$ cat config.mk
export PLATFORM = asap7
export DESIGN_NAME = fetch_unit
export DESIGN_NICKNAME = d
export VERILOG_FILES = /design/src/rtl/cpu_pkg.sv /design/src/rtl/fetch_next_pc.sv /design/src/rtl/fetch_unit.sv
export SDC_FILE = /design/constraint.sdc
export NUM_CORES = 1
export LEC_CHECK = 0
export BUFFER_PORTS_ARGS = -buffer_cell BUFx2_ASAP7_75t_R
export CAP_MARGIN = 20
export CORE_ASPECT_RATIO = 2
export CORE_UTILIZATION = 63
export CORNER = BC
export CTS_BUF_LIST = BUFx2_ASAP7_75t_R BUFx4_ASAP7_75t_R BUFx8_ASAP7_75t_R
export CTS_CLUSTER_DIAMETER = 30
export DETAILED_ROUTE_END_ITERATION = 8
export PLACE_DENSITY = 0.9
export SYNTH_ARGS = -nofsm -noshare
export SYNTH_HDL_FRONTEND = slang
export SYNTH_SLANG_ARGS = --single-unit
$ cat constraint.sdc
# times in ps, capacitances in fF
create_clock -name clk -period 660 [get_ports clk]
set_clock_uncertainty 10 [all_clocks]
set_input_delay 132 -clock clk [delete_from_list [all_inputs] [get_ports clk]]
set_output_delay 132 -clock clk [all_outputs]
set_load 0.5 [all_outputs]
$ cat src/rtl/cpu_pkg.sv
// Shared CPU definitions used by the fetch stage.
//   INSTR_W           instruction width
//   RESET_PC_DEFAULT  default PC after reset
//   fetch_state_e     fetch FSM states
//   fetch_act_e       per-cycle action chosen by the next-PC selector
//   branch_target()   PC-relative target of a beq/bne
//   jump_target()     region-relative target of a j
package cpu_pkg;

   localparam int          INSTR_W          = 32;
   localparam logic [31:0] RESET_PC_DEFAULT = 32'h0000_0000;

   typedef enum logic {
      RUN,
      HALTED
   } fetch_state_e;

   typedef enum logic [1:0] {
      ACT_HOLD,
      ACT_LOAD,
      ACT_REDIRECT,
      ACT_HALT
   } fetch_act_e;

   // pc is the address of the branch instruction itself; offset is relative to pc+4.
   function automatic logic [31:0] branch_target(input logic [31:0] pc,
                                                 input logic [15:0] imm16);
      logic [31:0] pc4;
      pc4 = pc + 32'd4;
      return pc4 + {{14{imm16[15]}}, imm16, 2'b00};
   endfunction

   // The 256 MB region comes from pc+4, not pc, so a j in the last slot of a region
   // lands in the next one.
   function automatic logic [31:0] jump_target(input logic [31:0] pc,
                                               input logic [25:0] tgt26);
      logic [31:0] pc4;
      pc4 = pc + 32'd4;
      return {pc4[31:28], tgt26, 2'b00};
   endfunction

endpackage

$ cat src/rtl/fetch_next_pc.sv
// Next-PC selector for the fetch stage (purely combinational).
//   pc_q         current fetch address
//   instr_pc     address of the held instruction
//   instr_valid  held instruction valid
//   instr_ready  decoder consumes the held instruction
//   branch_taken / branch_imm, jump / jump_target, halt
//                redirect controls, only meaningful on a handshake
//   pc_next      PC to load on the next edge
//   act          what the registers should do this cycle
module fetch_next_pc
   import cpu_pkg::*;
(
   input  logic [31:0] pc_q,
   input  logic [31:0] instr_pc,
   input  logic        instr_valid,
   input  logic        instr_ready,
   input  logic        branch_taken,
   input  logic [15:0] branch_imm,
   input  logic        jump,
   input  logic [25:0] jump_target,
   input  logic        halt,
   output logic [31:0] pc_next,
   output fetch_act_e  act
);

   logic hs;

   assign hs = instr_valid & instr_ready;

   // Priority: halt > jump > branch > sequential load > stall.
   always_comb begin
      pc_next = pc_q;
      act     = ACT_HOLD;
      if (hs && halt) begin
         act = ACT_HALT;
      end else if (hs && jump) begin
         act     = ACT_REDIRECT;
         pc_next = cpu_pkg::jump_target(instr_pc, jump_target);
      end else if (hs && branch_taken) begin
         act     = ACT_REDIRECT;
         pc_next = cpu_pkg::branch_target(instr_pc, branch_imm);
      end else if (!instr_valid || instr_ready) begin
         act     = ACT_LOAD;
         pc_next = pc_q + 32'd4;
      end
   end

endmodule

$ cat src/rtl/fetch_unit.sv
// Instruction-fetch stage in front of the instruction ROM.
//   clk, rst_n        clock, async active-low reset
//   rom_addr          ROM byte address (always pc_q)
//   rom_data          ROM word, same-cycle
//   instr, instr_pc   held instruction and its address
//   instr_valid       held instruction valid
//   instr_ready       decoder consumes the held instruction
//   branch_taken, branch_imm, jump, jump_target, halt
//                     redirects from the decoder, sampled on handshake
//   halted            fetch has stopped until reset
//   retired_cnt       handshakes since reset (wraps)
//
// state  | meaning
// -------+-----------------------------------------------------
// RUN    | fetching; loads, stalls or redirects each cycle
// HALTED | halt consumed; everything frozen until rst_n
module fetch_unit
   import cpu_pkg::*;
#(
   parameter logic [31:0] RESET_PC = RESET_PC_DEFAULT,
   parameter int          CNT_W    = 32
) (
   input  logic               clk,
   input  logic               rst_n,
   output logic [31:0]        rom_addr,
   input  logic [INSTR_W-1:0] rom_data,
   output logic [INSTR_W-1:0] instr,
   output logic [31:0]        instr_pc,
   output logic               instr_valid,
   input  logic               instr_ready,
   input  logic               branch_taken,
   input  logic [15:0]        branch_imm,
   input  logic               jump,
   input  logic [25:0]        jump_target,
   input  logic               halt,
   output logic               halted,
   output logic [CNT_W-1:0]   retired_cnt
);

   fetch_state_e       state_q, state_d;
   logic [31:0]        pc_q, pc_d, pc_next;
   logic [INSTR_W-1:0] instr_d;
   logic [31:0]        instr_pc_d;
   logic               valid_d;
   logic [CNT_W-1:0]   cnt_d;
   fetch_act_e         act;
   logic               hs;

   fetch_next_pc u_next_pc (
      .pc_q         (pc_q),
      .instr_pc     (instr_pc),
      .instr_valid  (instr_valid),
      .instr_ready  (instr_ready),
      .branch_taken (branch_taken),
      .branch_imm   (branch_imm),
      .jump         (jump),
      .jump_target  (jump_target),
      .halt         (halt),
      .pc_next      (pc_next),
      .act          (act)
   );

   assign rom_addr = pc_q;
   assign halted   = (state_q == HALTED);
   assign hs       = instr_valid & instr_ready;

   always_comb begin
      state_d    = state_q;
      pc_d       = pc_q;
      instr_d    = instr;
      instr_pc_d = instr_pc;
      valid_d    = instr_valid;
      case (state_q)
         RUN: begin
            case (act)
               ACT_HALT: begin
                  valid_d = 1'b0;
                  state_d = HALTED;
               end
               ACT_REDIRECT: begin
                  valid_d = 1'b0;
                  pc_d    = pc_next;
               end
               ACT_LOAD: begin
                  instr_d    = rom_data;
                  instr_pc_d = pc_q;
                  valid_d    = 1'b1;
                  pc_d       = pc_next;
               end
               ACT_HOLD: begin
               end
            endcase
         end
         HALTED: begin
            valid_d = 1'b0;
         end
      endcase
   end

   // instr_valid is 0 in HALTED, so no handshake can be counted there.
   assign cnt_d = hs ? retired_cnt + CNT_W'(1) : retired_cnt;

   always_ff @(posedge clk or negedge rst_n) begin
      if (!rst_n) begin
         state_q     <= RUN;
         pc_q        <= RESET_PC;
         instr       <= '0;
         instr_pc    <= '0;
         instr_valid <= 1'b0;
         retired_cnt <= '0;
      end else begin
         state_q     <= state_d;
         pc_q        <= pc_d;
         instr       <= instr_d;
         instr_pc    <= instr_pc_d;
         instr_valid <= valid_d;
         retired_cnt <= cnt_d;
      end
   end

endmodule
==> impl_metrics.py, run 1 <==
metrics = {
    "synthesis": {
        "yosys.area.top_type": "DFFASRHQNx1",
        "synth.area.top_cells": "DFFASRHQNx1, XNOR2x2, AO21x1",
        "ys_ff_latch": 130,
        "yosys_warnings": 1,
        "yosysTopAreaCellShare_pct": 33.6,
        "yosys-top-cells-count": "INVx1, DFFASRHQNx1, AO21x1",
        "yosysSeqAreaShare_pct": 33.6,
        "postSynthAreaPerCell_um2": 0.128,
        "netlist_instances": 1143,
        "async_reset_ff_share_pct": 100,
        "netlist_area_um2": 146,
        "synth_cell_type_count": 40,
        "yosysMostFrequentCell": "INVx1",
        "synth-main-ff-cell": "DFFASRHQNx1",
    },
    "worst_setup_path": {
        "worstSetupPathType": "register to register",
        "start_kind": "register",
        "r2r_setup_slack_ps": 167,
        "r2r_cells": 12,
        "r2r-start": "instr_pc[2]$_DFFE_PN0P_",
        "crit_fanout": 25,
        "crit_required_ps": 683,
        "r2r-end": "rom_addr[29]$_DFFE_PN0P_",
        "crit_arrival_ps": 517,
        "crit_path_end_kind": "register",
    },
    "timing": {
        "rsz0062_at_grt": "false",
        "setup_viol": 0,
        "hold_viol_final": 0,
        "final_max_slew_viol_count": 0,
        "fmax_ghz": 2.03,
        "setup_tns_ps": 0,
        "tightest_slew_ps": 267,
        "post-route-period-util_pct": 74.7,
        "relSlewSlack_pct": 16.7,
        "min_period_ps": 493,
    },
    "global_routing": {
        "grt_start_max_net_pins": 70,
        "grt_pass1_vias": 11200,
        "grt_overflow_total": 0,
        "grt_usage_pct": 14.6,
        "grt_pass1_wl_mm": 5.65,
    },
    "clock_network": {
        "clock_path_buffers": 2,
        "clock-sinks": 130,
        "postCtsResizedCells": 0,
        "hold_buffers": 0,
        "htree_levels": 4,
        "path_clk_slew_ps": 15,
        "clock_latency_ps": 51,
        "cts_tree": "done",
        "post-cts-setup-buffer-count": 0,
        "cts_made_buffers": 17,
        "cts_root_buf": "BUFx8",
    },
    "placed_design": {
        "io_buffers": 209,
        "hpwlAfterDp_mm": 2.81,
        "dp.cells": 1568,
        "routabilityCongestion": 0.616,
    },
    "final_layout": {
        "register_area_um2": 49.3,
        "final_nets": 1511,
        "stdcell_count": 1600,
        "n_fill_cell": 1180,
        "drive_gt1_share_pct": 37.0,
        "multi_input_area_um2": 84.8,
        "areaGrowthSynthToFinish_pct": 18.1,
        "n_antenna_cell": 0,
    },
    "routing": {
        "routedWlPerCell_um": 2.30,
        "drc": 0,
        "routed_wl_mm": 3.67,
        "drtPass1Iterations": 4,
        "drt_iter0_drc": 224,
        "routed_via_density": 7.50,
        "postRouteAntennaNets": 0,
        "via_count": 12000,
    },
    "worst_hold_path": {
        "whs_path_depth": 2,
        "hold_path.class": "register to register",
        "hold_path_end": "retired_cnt[31]$_DFFE_PN0P_",
        "hp-start": "retired_cnt[31]$_DFFE_PN0P_",
    },
    "floorplan": {
        "core_um2": 229,
        "die_area_um2": 301,
        "num_io_pins": 210,
        "rows": 79,
        "initial_core_util_pct": 63.9,
        "die_w_um": 12.8,
        "die-height_um": 23.6,
    },
    "run_status": {
        "status": "completed",
    },
    "pwr": {
        "ir_drop_v": 0.00501,
        "powerDensity_nw_per_um2": 11800,
        "leakagePower_nw": 93.8,
    },
    "flow_run": {
        "max_cap_violations": 0,
    },
}
==> layout make-up <==
class	instances	share of cell area, %
Multi-Input combinational cell	779	49.0
Sequential cell	130	28.5
Timing Repair Buffer	213	9.02
Inverter	158	4.00
Tie cell	130	3.29
Tap cell	158	2.66
Clock inverter	15	1.79
Clock buffer	17	1.72
==> routing by layer <==
| metal | global-route usage (%) | up-vias | wire, µm |
|---|---|---|---|
| M6 | 0 | 0 | 0 |
| M2 | 26.5 | 6490 | 983 |
| M3 | 33.7 | 981 | 2040 |
| M5 | 7.48 | 0 | 261 |
| M7 | 0 | - | 0 |
| M1 | - | 4340 | - |
| M4 | 3.34 | 184 | 385 |
==> critical path, stage by stage, from the launching register on <==
cell and delay, ps:
DFFASRHQNx1 71, OR5x1 39, BUFx3 28, OR3x1 61, OR4x1 57, OA21x2 28
OA221x2 33, OR5x1 30, OA211x2 26, OA21x2 13, XNOR2x2 20, OA21x2 14
OA222x2 26
==> report_power, final <==
group	internal, W	switching [W]	total (W)
logic	0.000642	0.000510	0.00115
clock network	0.000136	0.000149	0.000285
registers	0.000446	0.000165	0.000611
total	0.00122	0.000823	0.00205
==> per-stage QoR <==
stage          hold slack, ps  utilization, %  setup slack (ps)  instance area [µm²]  power [W]
2_1_floorplan            30.5               -               182                  152    0.00153
3_3_place_gp             32.5            72.8               145                  167    0.00174
3_5_place_dp             32.6            72.8               138                  167    0.00176
4_1_cts                  32.9            75.4               177                  173    0.00204
5_1_grt                  34.3            75.4               161                  173    0.00211
6_report                 32.9            75.4               167                  173    0.00205
==> worst max path at each step <==
stage | from | endpoint | slack, ps
4_1_cts | instr_pc[2]$_DFFE_PN0P_ | rom_addr[29]$_DFFE_PN0P_ | 177
3_3_place_gp | branch_imm[15] | rom_addr[22]$_DFFE_PN0P_ | 145
3_5_place_dp | instr_ready | retired_cnt[30]$_DFFE_PN0P_ | 138
5_1_grt | instr_pc[2]$_DFFE_PN0P_ | rom_addr[29]$_DFFE_PN0P_ | 161
6_report | instr_pc[2]$_DFFE_PN0P_ | rom_addr[29]$_DFFE_PN0P_ | 167
2_1_floorplan | instr_ready | retired_cnt[30]$_DFFE_PN0P_ | 182
==> cells in the final DEF (no fill, tap or decap), types with 5 or more instances in the layout <==
master and count:
AND2x2 39, OR5x1 19, OR2x2 24, BUFx8 17, XOR2x2 10, AO221x1 12, OA21x2 75, OAI21x1 32
AOI21x1 11, AO22x1 5, AND4x1 6, BUFx2 208, OR3x1 63, TIEHIx1 130, NOR2x1 36, AND3x1 60
XNOR2x2 91, DFFASRHQNx1 130, OA211x2 31, INVx1 158, NAND2x1 75, AO21x1 107, OR4x1 29, AO32x1 13
NOR3x1 5, BUFx3 5
==> flip-flops by register name, summed over array words and instances, names as in the netlist <==
signal and count:
retired_cnt 32, instr_pc 32, rom_addr 32, halted 1
instr_valid 1, instr 32
==> cells by family (layout without fill, tap and decap cells) <==
logic type / count (synthesis) / after routing / synth area share (%)
adders and majority gates: 5 / 5 / 0.548
xor gates and xnor gates: 103 / 103 / 11.3
AOI/OAI and AO/OA: 312 / 312 / 23.5
buffers and inverters: 233 / 403 / 8.45
other: 1 / 130 / 0.0299
DFF: 130 / 130 / 33.6
and+or+nand+nor: 359 / 359 / 22.6
Power figures use the tool's default switching activity.
==> run 2: changes to the inputs <==
--- a/config.mk
+++ b/config.mk
@@ -5,15 +5,16 @@
 export SDC_FILE = /design/constraint.sdc
 export NUM_CORES = 1
 export LEC_CHECK = 0
+export ABC_AREA = 1
 export BUFFER_PORTS_ARGS = -buffer_cell BUFx2_ASAP7_75t_R
 export CAP_MARGIN = 20
 export CORE_ASPECT_RATIO = 2
-export CORE_UTILIZATION = 63
+export CORE_UTILIZATION = 59
 export CORNER = BC
 export CTS_BUF_LIST = BUFx2_ASAP7_75t_R BUFx4_ASAP7_75t_R BUFx8_ASAP7_75t_R
 export CTS_CLUSTER_DIAMETER = 30
 export DETAILED_ROUTE_END_ITERATION = 8
-export PLACE_DENSITY = 0.9
+export PLACE_DENSITY = 0.84
 export SYNTH_ARGS = -nofsm -noshare
 export SYNTH_HDL_FRONTEND = slang
 export SYNTH_SLANG_ARGS = --single-unit
==> constraint.sdc (replaced) <==
# times in ps, capacitances in fF
create_clock -name clk -period 480 [get_ports clk]
set_clock_uncertainty 10 [all_clocks]
set_input_delay 96 -clock clk [delete_from_list [all_inputs] [get_ports clk]]
set_output_delay 96 -clock clk [all_outputs]
set_load 0.5 [all_outputs]
==> run 2 against run 1 <==
  * First-iteration DRC count decreased by 49%
  * Fmax increased by 25%
  * Highest routed layer is now M6
  * Count of clock-buffer cells in the layout up 4
  * Worst setup slack worse by 83 ps
  * Wire length up 0.68%
  * Global-route usage shrank 0.97 points
  * Core utilization decreased by 4.7 points
  * Hold slack worse by 2.8 ps
  * Sequential share of layout area shrank 1.4 points
  * Synthesized area increased by 5.0%
  * Power grew 34%
==> impl_metrics.py, run 2 <==
metrics = {
    "pwr": {
        "power_frac_clock_pct": 13.7,
        "powerDensity_nw_per_um2": 15100,
        "leakagePower_nw": 95.6,
        "p_sw_share_pct": 44.3,
        "total_power_w": 0.00275,
        "p_switching_w": 0.00122,
        "ir_drop_v": 0.00341,
        "p_int_w": 0.00153,
        "p_comb_share_pct": 58.5,
        "pwr-share-seq_pct": 27.9,
    },
    "clock_network": {
        "hold_buffers": 0,
        "cts_tree": "done",
        "clock_path_buffers": 2,
        "cts_made_buffers": 17,
        "post-cts-setup-buffer-count": 0,
        "path_clk_slew_ps": 12,
        "htree_levels": 4,
        "cts_root_buf": "BUFx8",
        "clock-sinks": 130,
        "clock_latency_ps": 50,
        "postCtsResizedCells": 0,
    },
    "timing": {
        "tightest_slew_ps": 147,
        "setup_tns_ps": 0,
        "hold_viol_final": 0,
        "min_period_ps": 396,
        "rsz0062_at_grt": "false",
        "final_max_slew_viol_count": 0,
        "relSlewSlack_pct": 54.2,
        "fmax_ghz": 2.52,
        "post-route-period-util_pct": 82.5,
        "setup_viol": 0,
    },
    "synthesis": {
        "yosys.area.top_type": "DFFASRHQNx1",
        "yosysTopAreaCellShare_pct": 32.1,
        "yosysSeqAreaShare_pct": 32.1,
        "postSynthAreaPerCell_um2": 0.123,
        "netlist_area_um2": 154,
        "synth.area.top_cells": "DFFASRHQNx1, NOR2x1, XOR2x2",
        "yosysMostFrequentCell": "INVx1",
        "synth_cell_type_count": 43,
        "netlist_instances": 1250,
        "async_reset_ff_share_pct": 100,
        "synth-main-ff-cell": "DFFASRHQNx1",
        "yosys_warnings": 1,
        "yosys-top-cells-count": "INVx1, NOR2x1, AO21x1",
        "ys_ff_latch": 130,
    },
    "worst_setup_path": {
        "worstSetupPathType": "register to register",
        "crit_required_ps": 504,
        "crit_path_end_kind": "register",
        "crit_fanout": 10,
        "cp_cell_sequence": "NOR2x2, NAND2x2, NOR2x2, NAND2x2, NOR2x2, XOR2x2, XOR2x2, NAND2x1, INVx1, NAND2x2, NOR2x1, NOR2x1, OAI21x1, XOR2x2, AOI21x1, OAI21x1",
        "critPathSlowestCell": "DFFASRHQNx1",
        "r2r_setup_slack_ps": 84,
        "crit_arrival_ps": 420,
        "crit_path_max_incr_delay_ps": 59,
        "start_kind": "register",
    },
    "final_layout": {
        "stdcell_count": 1761,
        "register_area_um2": 49.3,
        "drive_gt1_share_pct": 27.4,
        "mostFrequentLayoutCell": "INVx1",
        "final_nets": 1662,
        "mostFrequentLayoutCells": "INVx1, BUFx2, NOR2x1",
        "areaGrowthSynthToFinish_pct": 18.4,
        "n_antenna_cell": 0,
        "n_fill_cell": 1404,
        "multi_input_area_um2": 91.4,
    },
    "routing": {
        "postRouteAntennaNets": 0,
        "wl_m3_mm": 1.93,
        "wl_m4_um": 500,
        "wl_m2_mm": 1.19,
        "via_count": 12000,
        "routedWlPerCell_um": 2.10,
        "drc": 0,
        "routed_wl_mm": 3.70,
        "routed_via_density": 6.84,
        "drt_iter0_drc": 115,
        "drtPass1Iterations": 4,
    },
    "floorplan": {
        "die-height_um": 24.8,
        "num_io_pins": 210,
        "initial_core_util_pct": 59.8,
        "die_w_um": 13.4,
        "die_area_um2": 333,
        "rows": 84,
        "core_um2": 257,
    },
    "worst_hold_path": {
        "hold_path.class": "register to register",
    },
    "global_routing": {
        "grt_pass1_vias": 11300,
        "grt_overflow_total": 0,
        "grt_pass1_wl_mm": 5.76,
        "grt_usage_pct": 13.7,
        "grt_start_max_net_pins": 68,
    },
    "placed_design": {
        "hpwlAfterDp_mm": 2.98,
        "dp.cells": 1729,
        "io_buffers": 209,
        "routabilityCongestion": 0.610,
    },
    "flow_run": {
        "max_cap_violations": 0,
    },
    "run_status": {
        "status": "completed",
    },
}
## run 2: power by group through the flow
stage	Clock, W	Sequential (W)	Combinational (W)
CTS	0.000378	0.000765	0.00160
floorplan	0	0.000739	0.00128
global route	0.000392	0.000776	0.00167
global placement	0	0.000770	0.00158
finish	0.000376	0.000766	0.00161
detailed placement	0	0.000773	0.00160
## run 2: cell type report
cell class / instances / area share (%)
multi-input cells: 857 / 50.2
flip-flops and latches: 130 / 27.1
repair buffers: 225 / 9.18
inverters: 219 / 5.27
tie cells: 130 / 3.12
well taps: 168 / 2.69
clock buffers: 21 / 1.91
clock inverters: 11 / 0.521
## run 2: kinds of logic (layout without fill, tap and decap cells)
| group | after synthesis | after routing | share of synthesized area (%) |
|---|---|---|---|
| adders and majority gates | 4 | 4 | 0.436 |
| other | 1 | 130 | 0.0285 |
| DFF | 130 | 130 | 32.1 |
| xor gates and xnor gates | 87 | 87 | 9.10 |
| AOI/OAI and AO/OA | 341 | 341 | 23.4 |
| and+or+nand+nor | 425 | 425 | 26.5 |
| buffers and inverters | 262 | 476 | 8.47 |
## run 2: routing by layer
| layer | GRT usage [%] | part of all wire (%) | up-vias |
|---|---|---|---|
| M2 | 29.0 | 32 | 6500 |
| M5 | 2.63 | 2.0 | 6 |
| M1 | - | - | 4526 |
| M4 | 5.59 | 14 | 94 |
| M6 | 0 | 0.11 | 0 |
| M7 | 0 | 0 | - |
| M3 | 29.2 | 52 | 923 |
## run 2: stage by stage
stage	setup WS, ps	util, %	hold slack, ps	instance area (µm²)
finish	83.9	70.8	30.1	182
global route	77.5	70.8	31.6	182
CTS	90.6	70.8	30.7	182
detailed placement	95.5	69.1	30.4	178
global placement	102	69.1	29.5	178
floorplan	124	-	28.2	159
## run 2: final timing paths
path                                             from                          to  cells past startpoint
setup / recovery              instr_pc[2]$_DFFE_PN0P_    rom_addr[27]$_DFFE_PN0P_                     16
hold / removal             retired_cnt[7]$_DFFE_PN0P_  retired_cnt[7]$_DFFE_PN0P_                      1
setup reg to reg              instr_pc[2]$_DFFE_PN0P_    rom_addr[27]$_DFFE_PN0P_                     16
hold reg to reg            retired_cnt[7]$_DFFE_PN0P_  retired_cnt[7]$_DFFE_PN0P_                      1
max in group asynchronous                       rst_n  retired_cnt[0]$_DFFE_PN0P_                      2
min in group asynchronous                       rst_n    rom_addr[19]$_DFFE_PN0P_                      1
## run 2: critical path: cells and delay by family (launching register included)
kind	cells	cell delay, ps
compound gates	3	28
xor+xnor	3	78
buf+inv	1	13
flops	1	59
simple gates	9	179
==> run 3: changes to the inputs <==
--- a/config.mk
+++ b/config.mk
@@ -9,12 +9,12 @@
 export BUFFER_PORTS_ARGS = -buffer_cell BUFx2_ASAP7_75t_R
 export CAP_MARGIN = 20
 export CORE_ASPECT_RATIO = 2
-export CORE_UTILIZATION = 59
+export CORE_UTILIZATION = 53
 export CORNER = BC
 export CTS_BUF_LIST = BUFx2_ASAP7_75t_R BUFx4_ASAP7_75t_R BUFx8_ASAP7_75t_R
 export CTS_CLUSTER_DIAMETER = 30
 export DETAILED_ROUTE_END_ITERATION = 8
-export PLACE_DENSITY = 0.84
+export PLACE_DENSITY = 0.8
 export SYNTH_ARGS = -nofsm -noshare
 export SYNTH_HDL_FRONTEND = slang
 export SYNTH_SLANG_ARGS = --single-unit
==> constraint.sdc (replaced) <==
# times in ps, capacitances in fF
create_clock -name clk -period 340 [get_ports clk]
set_clock_uncertainty 10 [all_clocks]
set_input_delay 68 -clock clk [delete_from_list [all_inputs] [get_ports clk]]
set_output_delay 68 -clock clk [all_outputs]
set_load 0.5 [all_outputs]
==> run 3 against run 2 <==
  * The flow now finishes with violations (setup timing)
  * Via count up 2.3%
  * Hold slack worse by 13 ps
  * Register-to-register slack worse by 90 ps
  * Cell count up 5.3%
  * Critical path depth down 1
  * Critical path type unchanged
==> impl_metrics.py, run 3 (synthesized netlist as in run 2, its figures left out) <==
metrics = {
    "final_layout": {
        "n_antenna_cell": 0,
        "stdcell_count": 1855,
        "final_nets": 1749,
        "mostFrequentLayoutCell": "INVx1",
        "drive_gt1_share_pct": 32.6,
        "areaGrowthSynthToFinish_pct": 24.7,
        "mostFrequentLayoutCells": "INVx1, BUFx2, NOR2x1",
    },
    "routing": {
        "postRouteAntennaNets": 0,
        "via_count": 12300,
        "routed_via_density": 6.65,
        "drt_iter0_drc": 274,
        "routedWlPerCell_um": 2.10,
        "drc": 0,
        "drtPass1Iterations": 4,
        "routed_wl_mm": 3.90,
    },
    "worst_setup_path": {
        "crit_family": "simple AND/OR/NAND/NOR gates",
        "cp_cell_sequence": "NOR2x2, NAND2x2, BUFx6f, NOR3x2, NAND2x2, XOR2x2, XOR2x2, NOR2x2, NAND2x2, NOR2x1, NAND2x1, NAND2x1, XOR2x2, AOI21x1, OAI21x1",
        "critPathSlowestCell": "DFFASRHQNx1",
        "worstSetupPathType": "register to register",
        "crit_arrival_ps": 370,
        "crit_fanout": 5,
        "crit_path_max_incr_delay_ps": 56,
        "start_kind": "register",
        "crit_required_ps": 363,
        "cp.depth": 15,
        "crit_buf_inv": 1,
        "crit_path_end_kind": "register",
        "r2r_cells": 15,
    },
    "placed_design": {
        "io_buffers": 209,
        "dp.cells": 1809,
        "hpwlAfterDp_mm": 3.25,
        "routabilityCongestion": 0.601,
    },
    "global_routing": {
        "grt_overflow_total": 0,
        "grt_usage_pct": 13.1,
        "grt_pass1_vias": 12100,
        "grt_start_max_net_pins": 42,
        "grt_pass1_wl_mm": 6.00,
    },
    "floorplan": {
        "die_w_um": 14.0,
        "initial_core_util_pct": 54.0,
        "core_um2": 285,
        "rows": 88,
        "die_area_um2": 366,
        "num_io_pins": 210,
        "die-height_um": 26.1,
    },
    "clock_network": {
        "clock_latency_ps": 50,
        "cts_made_buffers": 17,
        "path_clk_slew_ps": 13,
        "clock-sinks": 130,
        "clock_path_buffers": 2,
        "htree_levels": 4,
        "cts_tree": "done",
        "hold_buffers": 0,
        "cts_root_buf": "BUFx8",
    },
    "pwr": {
        "powerDensity_nw_per_um2": 21100,
        "ir_drop_v": 0.00567,
        "leakagePower_nw": 107,
        "total_power_w": 0.00405,
    },
    "timing": {
        "rsz0062_at_grt": "true",
        "min_period_ps": 346,
        "fmax_ghz": 2.89,
        "setup_viol": 10,
        "tightest_slew_ps": 121,
        "relSlewSlack_pct": 62.1,
        "setup_tns_ps": -37.7,
        "hold_viol_final": 0,
        "post-route-period-util_pct": 102,
        "fin_ws_ps": -6.33,
        "final_max_slew_viol_count": 0,
    },
    "run_status": {
        "status": "finished with violations",
        "violations": "setup timing",
    },
    "worst_hold_path": {
        "hold_path.class": "input pin to async pin",
    },
    "flow_run": {
        "max_cap_violations": 0,
    },
}
-- run 3: path summary, 6_finish.rpt --
kind,from,end,slack (ps)
max in group asynchronous,rst_n,instr_pc[5]$_DFFE_PN0P_,219
setup reg to reg,instr_pc[2]$_DFFE_PN0P_,rom_addr[22]$_DFFE_PN0P_,-6
hold / removal,rst_n,instr_pc[28]$_DFFE_PN0P_,18
setup / recovery,instr_pc[2]$_DFFE_PN0P_,rom_addr[22]$_DFFE_PN0P_,-6
min in group clk,jump_target[12],rom_addr[14]$_DFFE_PN0P_,22
hold reg to reg,retired_cnt[7]$_DFFE_PN0P_,retired_cnt[7]$_DFFE_PN0P_,29
-- run 3: final cells by class --
cell class / instances / area (µm²)
Timing Repair Buffer: 312 / 25.1
Tie cell: 130 / 5.69
Clock buffer: 18 / 3.05
Multi-Input combinational cell: 857 / 92.7
Sequential cell: 130 / 49.3
Inverter: 219 / 9.71
Clock inverter: 13 / 1.05
Fill cell: 1562 / 93.2
Tap cell: 176 / 5.13
-- run 3: repair_timing --
item	CTS	global route
endpoints found under the setup margin	9	19
gates resized for setup	9	14
pin swaps	16	37
setup buffers	4	11
-- run 3: worst register-to-register path: cells and delay by family (launching register included) --
family	cells	stage delay [ps]
flip-flops	1	56
AO/OA/AOI/OAI	2	19
XOR/XNOR	3	92
AND/OR/NAND/NOR	9	134
buffers and inverters	1	20
-- run 3: metal layers --
layer	wire length [µm]	share of wire [%]	GRT usage (%)	vias to the layer above
M7	0	0	0	-
M6	0	0	0	0
M1	-	-	-	4698
M5	209	5.4	5.15	0
M4	352	9.0	2.59	154
M3	2230	57	31.4	734
M2	1110	28	23.7	6741
-- run 3: metrics by stage --
| step | utilization, % | setup WS [ps] | area [µm²] | hold WS, ps |
|---|---|---|---|---|
| 6_report | 67.3 | -6.33 | 192 | 17.5 |
| 5_1_grt | 67.3 | -15.6 | 192 | 17.2 |
| 4_1_cts | 66.7 | -1.43 | 190 | 18.9 |
| 3_5_place_dp | 64.9 | -5.47 | 185 | 29.6 |
| 3_3_place_gp | 64.9 | -1.16 | 185 | 29.2 |
| 2_1_floorplan | - | -12.5 | 160 | 28.2 |
-- run 3: power breakdown --
part           internal [W]  total (W)  switching (W)
logic               0.00119    0.00249        0.00130
clock network      0.000250   0.000496       0.000246
registers          0.000836    0.00106       0.000223
